**config.mk**
```make
export PLATFORM = asap7
export DESIGN_NAME = stage_sequencer
export DESIGN_NICKNAME = d
export VERILOG_FILES = /design/src/rtl/stage_sequencer.sv
export SDC_FILE = /design/constraint.sdc
export NUM_CORES = 1
export LEC_CHECK = 0
export BUFFER_PORTS_ARGS = -buffer_cell BUFx2_ASAP7_75t_R
export CORE_UTILIZATION = 55
export CORNER = TC
export DETAILED_ROUTE_END_ITERATION = 6
export PLACE_DENSITY = 0.81
export SLEW_MARGIN = 40
export SYNTH_ARGS = -nofsm -noshare
export SYNTH_HDL_FRONTEND = slang
export SYNTH_SLANG_ARGS = --single-unit
export TNS_END_PERCENT = 20
```
**constraint.sdc**
```tcl
# times in ps, capacitances in fF
create_clock -name clk -period 400 [get_ports clk]
set_input_delay 40 -clock clk [delete_from_list [all_inputs] [get_ports clk]]
set_output_delay 40 -clock clk [all_outputs]
set_load 1 [all_outputs]
```
**src/rtl/stage_sequencer.sv**
```systemverilog
// stage_sequencer: sequences one instruction through up to NUM_STAGES stages.
// Stages may be skipped through a per-instruction skip mask and held with stall.
// The mask is sampled while STG(0) is active.
//
// Ports
//   clk          single clock; all state changes on its rising edge
//   rst          asynchronous active-low reset
//   run          free-running: start a new instruction after every completed one
//   step         single-cycle pulse: start exactly one instruction from idle
//   halt         block the next start; never aborts an instruction in flight
//   stall        hold the current stage (strobe stays asserted)
//   skip_mask    per-stage skip request, bit 0 ignored
//   stage_oh     one-hot strobe of the active stage, zero when idle
//   stage_idx    index of the active stage, zero when idle
//   busy         high while any stage is active
//   instr_done   high on the final cycle of an instruction
//   instr_count  retired-instruction counter (wraps)
module stage_sequencer #(
  parameter int unsigned NUM_STAGES = 5,
  parameter int unsigned CNT_W      = 32
) (
  input  logic                  clk,
  input  logic                  rst,
  input  logic                  run,
  input  logic                  step,
  input  logic                  halt,
  input  logic                  stall,
  input  logic [NUM_STAGES-1:0] skip_mask,
  output logic [NUM_STAGES-1:0] stage_oh,
  output logic [2:0]            stage_idx,
  output logic                  busy,
  output logic                  instr_done,
  output logic [CNT_W-1:0]      instr_count
);

  // Encoding: 0 is idle, k+1 is STG(k). Anything above ST_LAST is illegal.
  localparam logic [3:0] ST_IDLE = 4'd0;
  localparam logic [3:0] ST_STG0 = 4'd1;
  localparam logic [3:0] ST_LAST = 4'(NUM_STAGES);

  logic [3:0]            state_q, state_d;
  logic [NUM_STAGES-1:0] skip_q, skip_d;
  logic [CNT_W-1:0]      count_q, count_d;

  logic                  in_stage;
  logic [2:0]            cur;
  logic [NUM_STAGES-1:0] eff_skip;
  logic                  found;
  logic [2:0]            nxt;

  // Moore decode of the state register
  always_comb begin
    in_stage = (state_q >= ST_STG0) && (state_q <= ST_LAST);
    cur      = in_stage ? 3'(state_q - ST_STG0) : 3'd0;
  end

  assign busy      = in_stage;
  assign stage_idx = cur;
  assign stage_oh  = in_stage ? (NUM_STAGES'(1) << cur) : '0;

  // STG(0) steers by the live mask because skip_q is only loaded when leaving it.
  always_comb begin
    if (cur == 3'd0) begin
      eff_skip    = skip_mask;
      eff_skip[0] = 1'b0;
    end else begin
      eff_skip = skip_q;
    end
  end

  // Smallest non-skipped stage above the current one; scanning downwards
  // leaves the lowest match in nxt.
  always_comb begin
    found = 1'b0;
    nxt   = 3'd0;
    for (int j = NUM_STAGES - 1; j >= 1; j--) begin
      if ((j > int'(cur)) && !eff_skip[j]) begin
        found = 1'b1;
        nxt   = 3'(j);
      end
    end
  end

  assign instr_done = in_stage && !stall && !found;

  always_comb begin
    state_d = state_q;
    skip_d  = skip_q;
    count_d = count_q;
    if (!in_stage) begin
      // Idle, or an illegal encoding that falls back to idle
      state_d = ST_IDLE;
      if ((state_q == ST_IDLE) && (run || step) && !halt) begin
        state_d = ST_STG0;
      end
    end else if (!stall) begin
      if (cur == 3'd0) begin
        skip_d = eff_skip;
      end
      if (found) begin
        state_d = 4'(nxt) + ST_STG0;
      end else if (run && !halt) begin
        state_d = ST_STG0;
      end else begin
        state_d = ST_IDLE;
      end
    end
    if (instr_done) begin
      count_d = count_q + CNT_W'(1);
    end
  end

  always_ff @(posedge clk or negedge rst) begin
    if (!rst) begin
      state_q <= ST_IDLE;
      skip_q  <= '0;
      count_q <= '0;
    end else begin
      state_q <= state_d;
      skip_q  <= skip_d;
      count_q <= count_d;
    end
  end

  assign instr_count = count_q;

endmodule

```
# Word level (Yosys, flattened, before mapping)
# Cells that the tools add are included.
[word_totals] reg_bits=40 latch_bits=0 ram_bits=0 rom_bits=0 memories=0
[op_classes] n_addsub=3 multipliers=0 div_mod_pow=0 order_cmp=6 eq_ne=1 shift=1 muxes=16 bitwise=1 reduce_logical=21
[ops] operator="$add 32x1->32 const B" n=1
[ops] operator="$mux 3" n=5
[ops] operator="$mux 4" n=3
[ops] operator="$logic_and 1x1->1" n=10
[ops] operator="$mux 5" n=2
[ops] operator="$logic_not 1->1" n=7
[ops] operator="$gt 2x3->1 const A" n=2
[ops] operator="$mux 1" n=6
[ops] operator="$shl 1x3->5 const A" n=1
[ops] operator="$add 3x1->4 const B" n=1
[ops] operator="$ge 4x1->1 const B" n=1
[ops] operator="$le 4x3->1 const B" n=1
[ops] operator="$logic_not 4->1" n=1
[ops] operator="$gt 1x3->1 const A" n=1
[ops] operator="$gt 3x3->1 const A" n=1
[ops] operator="$logic_not 3->1" n=1
[ops] operator="$reduce_and 3->1" n=1
[ops] operator="$sub 3x1->3 const B" n=1
[ops] operator="$ne 2x2->1 const B" n=1
[ops] operator="$logic_or 1x1->1" n=1
[ops] operator="$not 1->1" n=1

# Depth between registers and ports, before layout
# Gate-level depths: netlist of the first run.
[depth] word_depth=15 mapped_depth=8 mapped_depth_nobuf=6

# Worst setup path after synthesis of the first run
# OpenSTA, ideal clock, no wires.
[synth_timing] path_kind="reg-to-reg" startpoint="reg count_q[1], in the netlist instr_count[1]" endpoint="reg count_q[23], in the netlist instr_count[23]" setup_time_ps=24.9 t_arrival_ps=327.6 t_required_ps=375.1 path_slack_ps=47.5 stages_incl_launch_ff=7 synth_period_minus_slack_ps=352.5 cell_sequence="DFFASRHQNx1 -> OR5x1 -> OR4x2 -> OR3x1 -> OR2x2 -> OR5x1 -> XNOR2x1"
[synth_between] elab_chain_cells=1
[synth_rtl] element="from (decl)" line_no="43" rtl="logic [CNT_W-1:0] count_q, count_d;"
[synth_rtl] element="from (signal assigned)" line_no="121" rtl="count_q <= count_d;"
[synth_rtl] element="$add 32x1->32" line_no="109" rtl="count_d = count_q + CNT_W'(1);"
# Every way passes these cells.
# A chain may end at the register's enable or synchronous reset.

# Worst setup path after layout of the first run
[layout_timing] startpoint="reg state_q[1]" endpoint="out instr_done"
[layout_between] elab_chain_cells=13 word_cells_on_any_way=26 cone_classes="add/sub (1); order compare (6); mux (6); reduce/logical (13)"
[layout_rtl] element="from (decl)" line_no="41" rtl="logic [3:0] state_q, state_d;"
[layout_rtl] element="from (signal assigned)" line_no="119" rtl="state_q <= state_d;"
[layout_rtl] element="parallel branches: the longest is 12 deep, another holds $ge 4x1->1"
[layout_rtl] element="$logic_and 1x1->1 (*)" line_no="84" rtl="assign instr_done = in_stage && !stall && !found;"
[layout_rtl] element="to (decl)" line_no="32" rtl="output logic instr_done,"
# Every way passes the cells marked *.

==> out/metrics.cfg, run 1 <==
[placement]
io_buffers = 51
gp_congestion = 0.545
dpl_cell_area_um2 = 37.7
dp_hpwl_um = 423
placed_cells_incl_taps = 352

[clocking]
cts_made_buffers = 5
ctsLongestPathBuffers = 2
cts-root-buf = BUFx2
htreeDepth = 2
clk_pin_slew_ps = 33
cts.sinks = 38
clk_latency_ps = 53
cts_tree = done

[die]
start_util = 0.567
ios = 53
die_x_um = 9.48
coreArea_um2 = 54.3
die_area_um2 = 89.9
die_height_um = 9.48
rows = 27

[logic_synthesis]
synth_area_um2 = 30.8
synth-seq-area-share = 0.468
yosysWarnings = 1
synth_cells = 211
ys_ff_latch = 38
yosysUniqueCellTypes = 27
syn_avg_cell_area_um2 = 0.146

[min_path]
holdCritPathClass = in -> reg
min-delay-start = skip_mask[4]
hold_path_end = skip_q[4]
holdPathStages = 2

[grt]
track_usage = 0.0770
grt_overflow = 0
grt_max_degree = 39
grt_pass1_wl_um = 886
grt_pass1_vias = 2065

[timing]
maxSlewViolCount = 0
slew_headroom = 0.485
rsz0062_at_grt = no
final-hold-violation-count = 0
fin_setup_tns_ps = 0
max_freq_ghz = 2.58
fin_crit_sh = 0.970
setup_viol = 0
clock-skew-final_ps = 5.16
worst_slew_pin_slew_ps = 165
min_period_ps = 388

[pwr]
max-vdd-ir-drop_mv = 2.90
powerDensity_nw_per_um2 = 9190
p_leak_nw = 29.5

[worst_setup_path]
worstSetupStartpointType = register
worstSetupEndpointType = primary output
r2r_slack_ps = 47
r2r-end = instr_count[8]
critPathKind = reg -> out
crit_required_ps = 360
critical_path.max_fanout = 26
cp-startpoint = state_q[1]
reg2regPathDepth = 7
reg2reg_from = state_q[1]
cp.arrival_ps = 348

[run_status]
status = finished, final reports clean

[routing]
wl_m2_um = 194
topRoutingLayerUsed = M5
vias = 2218
routed_wl_um = 556
vias_per_cell = 6.14
drc = 0
drt_iter0_markers = 43
m3WireLength_um = 272
routedWlPerCell_um = 1.54
final_antenna_net_count = 0
firstDrtPassIters = 4
m4_length_um = 59

[finish]
most-common-layout-cells = 56 x BUFx2, 42 x INVx1, 38 x DFFASRHQNx1, 38 x TIEHIx1, 24 x XNOR2x2
post-route-cell-area_um2 = 38.5
layout_commonest_cell = BUFx2
nNetsFinal = 318
drive_gt1_frac = 0.362
layoutNonFillerInstCount = 361
final_core_util = 0.710
n_antenna_cell = 0
syn2layout_area_growth_pct = 25.2

[job]
max_cap_viol_count = 0

[report_power, final]
| group | switching (mW) | leakage (nW) | internal, mW | total, mW |
|---|---|---|---|---|
| combinational | 0.0950 | 22.9 | 0.0883 | 0.183 |
| clock | 0.0360 | 0.657 | 0.0222 | 0.0581 |
| sequential | 0.0124 | 5.97 | 0.100 | 0.113 |
[final cells by class]
type	count	area [um^2]
tie	38	1.66
inverter	43	1.90
fill	312	15.8
tap	54	1.57
timing repair buffer	61	4.62
sequential	38	14.4
multi-input combinational	120	13.8
clock inverter	1	0.0729
clock buffer	6	0.539
[metrics by stage]
step	worst slack [ps]	total power, mW	hold WS, ps
after floorplan	47.5	0.251	18.8
after global placement	36.8	0.292	69.1
after detailed placement	31.8	0.293	68.7
after CTS	7.29	0.354	5.08
after global routing	1.68	0.367	3.04
final	12.1	0.354	6.24
[registers in the layout, summed over array words and instances (netlist names)]
register	cells
skip_q	3
state_q	3
instr_count	32
[Yosys cell counts, drive strengths merged]
cell	n	area share
INV	43	0.062
DFFASRHQN	38	0.47
XNOR2	28	0.15
OR3	18	0.051
OR4	16	0.054
BUF	9	0.022
AND2	7	0.020
OR5	7	0.027
AND3	6	0.017
NAND2	6	0.017
OA21	6	0.020
OAI21	6	0.023
NOR2	3	0.0085
OR2	3	0.0085
AND4	2	0.0066
AO21	2	0.0057
AO221	2	0.0095
AO22	2	0.0085
AO32	2	0.0076
AOI21	2	0.0076
AOI211	1	0.0057
OA211	1	0.0038
TIEHI	1	0.0014
[what timing repair did]
action | CTS | global route
setup endpoints to repair | 1 | 1
hold buffers | 0 | 0
hold endpoints to repair | 0 | 0
resized for setup | 0 | 1
setup buffers | 2 | 0
[how the worst max path moves through the flow]
stage                                  to  slack (ps)
after floorplan           instr_count[23]          47
after global placement     instr_count[8]          37
after detailed placement   instr_count[8]          32
after CTS                      instr_done           7
after global routing           instr_done           2
final                          instr_done          12
[critical path: stages (launching register included)]
cell and delay, ps:
DFFASRHQNx1 83, INVx1 22, AND2x2 29, AO221x1 38, OR4x1 46, BUFx4f 37, INVx1 15, BUFx2 20
[kinds of logic (layout without fill, tap and decap cells)]
group | count (synthesis) | after routing | synth area share
simple gates | 68 | 68 | 0.209
buf+inv | 52 | 111 | 0.0833
flops | 38 | 38 | 0.468
xor+xnor | 28 | 28 | 0.148
compound gates | 24 | 24 | 0.0909
other cells | 1 | 38 | 0.00142
[per-layer routing]
layer,track usage,vias to the layer above
M5,0.0307,0
M7,0,-
M4,0.0308,35
M2,0.165,1190
M6,0,0
M3,0.152,149
M1,-,844
Note: power is estimated with default switching activity, not from simulation.
==> run 2: changes to the inputs <==
--- a/config.mk
+++ b/config.mk
@@ -6,10 +6,12 @@
 export NUM_CORES = 1
 export LEC_CHECK = 0
 export BUFFER_PORTS_ARGS = -buffer_cell BUFx2_ASAP7_75t_R
-export CORE_UTILIZATION = 55
+export CELL_PAD_IN_SITES_DETAIL_PLACEMENT = 1
+export CELL_PAD_IN_SITES_GLOBAL_PLACEMENT = 2
+export CORE_UTILIZATION = 36
 export CORNER = TC
 export DETAILED_ROUTE_END_ITERATION = 6
-export PLACE_DENSITY = 0.81
+export PLACE_DENSITY_LB_ADDON = 0.1
 export SLEW_MARGIN = 40
 export SYNTH_ARGS = -nofsm -noshare
 export SYNTH_HDL_FRONTEND = slang
==> run 2 against run 1 <==
Against the previous run: critical path depth did not move; sequential cell count did not move; cell count up 4.4%; clock skew up 1.1 ps; global-route usage down 1.6 points; critical endpoint unchanged; cell area is 1.8% higher; maximum frequency grew 1.9%; sequential share of layout area decreased by 0.67 points; via count is 0.63% higher; sequential power is essentially flat.
==> out/metrics.cfg, run 2 (synthesis gave the netlist of run 1 again) <==
[run_status]
status = finished, final reports clean

[clocking]
cts.sinks = 38
cts-root-buf = BUFx2
cts_tree = done
clk_latency_ps = 55
cts_made_buffers = 5
ctsLongestPathBuffers = 2
clk_pin_slew_ps = 36
htreeDepth = 2

[finish]
n_antenna_cell = 0
drive_gt1_frac = 0.373
layoutNonFillerInstCount = 377
most-common-layout-cells = 58 x BUFx2, 41 x INVx1, 38 x DFFASRHQNx1, 38 x TIEHIx1, 24 x XNOR2x2
post-route-cell-area_um2 = 39.2
seq_area_um2 = 14.4
layout_commonest_cell = BUFx2
nNetsFinal = 321
nFillCells = 602
largest_register_ffs = 32
syn2layout_area_growth_pct = 27.5
multi_input_area_um2 = 13.8

[placement]
dpl_cell_area_um2 = 38.1
dp_hpwl_um = 454
io_buffers = 51
gp_congestion = 0.533
placed_cells_incl_taps = 364
post-place-ws_ps = 47.6

[routing]
drt_iter0_markers = 38
drc = 0
vias_per_cell = 5.92
routedWlPerCell_um = 1.59
final_antenna_net_count = 0
routed_wl_um = 600
vias = 2232
firstDrtPassIters = 2

[die]
ios = 53
die_area_um2 = 127
start_util = 0.376
rows = 33
die_height_um = 11.2
die_x_um = 11.2
coreArea_um2 = 81.8

[worst_setup_path]
critPathKind = reg -> out
r2r-end = instr_count[23]
worstSetupStartpointType = register
critical_path.max_fanout = 21
crit_required_ps = 360
r2r_slack_ps = 44
reg2reg_from = instr_count[1]
worstSetupEndpointType = primary output
cp.arrival_ps = 341
reg2regPathDepth = 6

[min_path]
holdCritPathClass = in -> async

[timing]
setup_viol = 0
slew_headroom = 0.444
rsz0062_at_grt = no
max_freq_ghz = 2.63
setup_ws_ps = 19.2
fin_crit_sh = 0.952
final-hold-violation-count = 0
min_period_ps = 381
fin_setup_tns_ps = 0
clock-skew-final_ps = 6.30
maxSlewViolCount = 0
worst_slew_pin_slew_ps = 178

[pwr]
p_leak_nw = 30.2
p_total_mw = 0.359
powerDensity_nw_per_um2 = 9150
max-vdd-ir-drop_mv = 2.55

[grt]
grt_util_m4 = 0.0245
grtUsagem2 = 0.127
m3_usage = 0.120
track_usage = 0.0609
grt_pass1_wl_um = 982
grt_pass1_vias = 2199
top_usage_layer = M2
grt_max_degree = 39
grt_overflow = 0

[job]
max_cap_viol_count = 0

## run 2: cell types whose count changed in the layout (fill, tap and decap cells not counted), sizes merged
| cell | change |
|---|---|
| BUF | +3 |
| INV | +1 |
## run 2: report_power, final
part / switching (mW) / internal (mW)
logic: 0.0914 / 0.0885
clock network: 0.0397 / 0.0232
registers: 0.0161 / 0.100
## run 2: area by class of cell
type,count,share of cell area
Multi-Input combinational cell,120,0.351
Clock inverter,2,0.00371
Sequential cell,38,0.367
Tap cell,66,0.0490
Timing Repair Buffer,64,0.124
Clock buffer,6,0.0137
Tie cell,38,0.0423
Inverter,43,0.0487
## run 2: worst max-delay path by stage
stage,cells past startpoint,to,slack [ps],from
finish,7,instr_done,19,state_q[2]
global route,7,instr_done,2,state_q[1]
CTS,7,instr_done,9,state_q[1]
detailed placement,6,instr_count[23],48,instr_count[1]
global placement,7,instr_count[8],48,state_q[1]
floorplan,6,instr_count[23],47,instr_count[1]
## run 2: worst max-delay path, stage by stage (launching register included)
cell and delay (ps):
DFFASRHQNx1 73, BUFx3 25, XNOR2x2 35, AO22x1 34
OR4x1 51, BUFx6f 31, INVx1 13, BUFx2 20
## run 2: layer usage
layer	vias up	wire length, um
M4	37	37
M2	1258	239
M3	85	286
M7	-	0
M6	0	0
M5	0	36
M1	852	-
## run 2: through the flow
stage	hold WS, ps	utilization
2_1_floorplan	18.8	-
3_3_place_gp	69.3	0.466
3_5_place_dp	69.4	0.466
4_1_cts	2.49	0.475
5_1_grt	4.21	0.480
6_report	8.48	0.480
## run 2: what timing repair did
item | CTS | global route
resized for setup | 0 | 1
hold buffers | 0 | 2
endpoints found under the setup margin | 0 | 1
endpoints found under the hold margin | 0 | 2
setup buffers | 0 | 3
==> run 3: changes to the inputs <==
--- a/config.mk
+++ b/config.mk
@@ -5,13 +5,13 @@
 export SDC_FILE = /design/constraint.sdc
 export NUM_CORES = 1
 export LEC_CHECK = 0
-export BUFFER_PORTS_ARGS = -buffer_cell BUFx2_ASAP7_75t_R
+export BUFFER_PORTS_ARGS = -buffer_cell BUFx4_ASAP7_75t_R
 export CELL_PAD_IN_SITES_DETAIL_PLACEMENT = 1
 export CELL_PAD_IN_SITES_GLOBAL_PLACEMENT = 2
 export CORE_UTILIZATION = 36
 export CORNER = TC
 export DETAILED_ROUTE_END_ITERATION = 6
-export PLACE_DENSITY_LB_ADDON = 0.1
+export PLACE_DENSITY = 0.89
 export SLEW_MARGIN = 40
 export SYNTH_ARGS = -nofsm -noshare
 export SYNTH_HDL_FRONTEND = slang
==> run 3 against run 2 <==
Against the previous run: register-to-register slack gained 9 ps; cell count is 0.27% lower; combinational power is 11% higher; non-clock buffer count decreased by 1; maximum frequency is 0.38% higher; sequential share of layout area is 1.2 points lower; routed wire length is 3.7% lower; core utilization is 1.6 points higher; via count about the same; clock power fell by 11%; worst setup slack better by 1.4 ps; first-iteration DRC count rose by 29%; critical endpoint unchanged.
==> out/metrics.cfg, run 3 (synthesis gave the netlist of run 1 again) <==
[pwr]
p_leak_nw = 34.0
powerDensity_nw_per_um2 = 9050
max-vdd-ir-drop_mv = 2.25
p_total_mw = 0.367

[placement]
dp_hpwl_um = 443
io_buffers = 51
placed_cells_incl_taps = 365
post-place-ws_ps = 42.4
gp_congestion = 0.567

[die]
die_area_um2 = 127
ios = 53
die_height_um = 11.2
rows = 33
die_x_um = 11.2
start_util = 0.376
coreArea_um2 = 81.8

[finish]
n_antenna_cell = 0
most-common-layout-cells = 51 x BUFx4, 42 x INVx1, 38 x DFFASRHQNx1, 38 x TIEHIx1, 24 x XNOR2x2
drive_gt1_frac = 0.368
layoutNonFillerInstCount = 376
seq_area_um2 = 14.4
syn2layout_area_growth_pct = 31.8
largest_register_ffs = 32
final_core_util = 0.496
nFillCells = 572
nNetsFinal = 320
multi_input_area_um2 = 13.8
layout_commonest_cell = BUFx4

[worst_setup_path]
r2r-end = instr_count[23]
r2r_slack_ps = 53
path_common_cell = INVx1
crit_required_ps = 360
cp_num_buf_inv = 4
path_cells = INVx1 > AND2x2 > AO221x1 > OR4x1 > BUFx6f > INVx1 > BUFx4
crit_family = buffers and inverters
critical_path.max_fanout = 33
critPathKind = reg -> out
slowest_stage = DFFASRHQNx1
slowest_delay_ps = 78
worstSetupStartpointType = register
worstSetupEndpointType = primary output
reg2reg_from = instr_count[2]
cp.arrival_ps = 339
reg2regPathDepth = 6

[timing]
maxSlewViolCount = 0
min_period_ps = 379
slew_headroom = 0.703
worst_slew_pin_slew_ps = 95.0
fin_crit_sh = 0.948
fin_setup_tns_ps = 0
clock-skew-final_ps = 5.75
final-hold-violation-count = 0
rsz0062_at_grt = no
max_freq_ghz = 2.64
setup_ws_ps = 20.6
setup_viol = 0

[min_path]
hold_path_end = skip_q[4]
min-delay-start = skip_mask[4]
holdCritPathClass = in -> reg
holdPathStages = 2

[routing]
vias_per_cell = 5.94
final_antenna_net_count = 0
drc = 0
routed_wl_um = 578
vias = 2234
firstDrtPassIters = 2
routedWlPerCell_um = 1.54
drt_iter0_markers = 49

[grt]
grt_pass1_vias = 2244
track_usage = 0.0589
grt_pass1_wl_um = 970
grt_overflow = 0
grt_max_degree = 39

[clocking]
cts_made_buffers = 5
cts.sinks = 38
ctsLongestPathBuffers = 2
cts-root-buf = BUFx2
htreeDepth = 2
cts_tree = done
clk_latency_ps = 54
clk_pin_slew_ps = 37

[job]
max_cap_viol_count = 0

[run_status]
status = finished, final reports clean

-- run 3: changes by cell type in the layout (fill, tap and decap cells not counted) --
cell	before	now
BUFx2	58	6
BUFx4	0	51
INVx4	0	2
BUFx8	1	0
INVx1	41	42
INVx2	2	1
INVx3	2	1
-- run 3: how the worst max path moves through the flow --
stage / from / endpoint / slack [ps] / cells past startpoint
2_1_floorplan: instr_count[1] / instr_count[23] / 47 / 6
5_1_grt: state_q[2] / instr_done / 6 / 7
4_1_cts: state_q[2] / instr_done / 7 / 7
3_5_place_dp: state_q[1] / instr_count[8] / 42 / 7
6_report: state_q[1] / instr_done / 21 / 7
3_3_place_gp: state_q[1] / instr_count[8] / 43 / 7
-- run 3: routing by layer --
metal	up-vias	track usage	wire, um
M4	38	0.0200	38
M5	0	0.0278	36
M7	-	0	0
M1	848	-	-
M2	1246	0.122	218
M3	102	0.119	284
M6	0	0	0
-- run 3: through the flow --
stage | hold slack, ps | instance area [um^2]
floorplan | 18.8 | 32.4
global placement | 61.4 | 39.7
detailed placement | 61.7 | 39.7
CTS | 7.46 | 40.5
global route | 5.44 | 40.6
finish | 9.42 | 40.6
-- run 3: repair_timing --
| item | CTS | global route |
|---|---|---|
| endpoints found under the hold margin | 38 | 0 |
| setup endpoints to repair | 1 | 1 |
| hold buffers | 1 | 0 |
| gates resized for setup | 0 | 4 |
| setup buffers | 2 | 0 |
-- run 3: final cells by class --
| class | instances | share of cell area |
|---|---|---|
| clock buffers | 5 | 0.00898 |
| repair buffers | 63 | 0.155 |
| clock inverters | 3 | 0.00611 |
| well taps | 66 | 0.0474 |
| multi-input cells | 120 | 0.340 |
| flip-flops and latches | 38 | 0.355 |
| inverters | 43 | 0.0467 |
| tie cells | 38 | 0.0410 |
-- run 3: report_power, final --
group | total (mW) | switching [mW] | leakage [nW] | internal [mW]
logic | 0.199 | 0.0963 | 27.4 | 0.103
registers | 0.112 | 0.0119 | 5.97 | 0.100
clock network | 0.0560 | 0.0398 | 0.622 | 0.0162
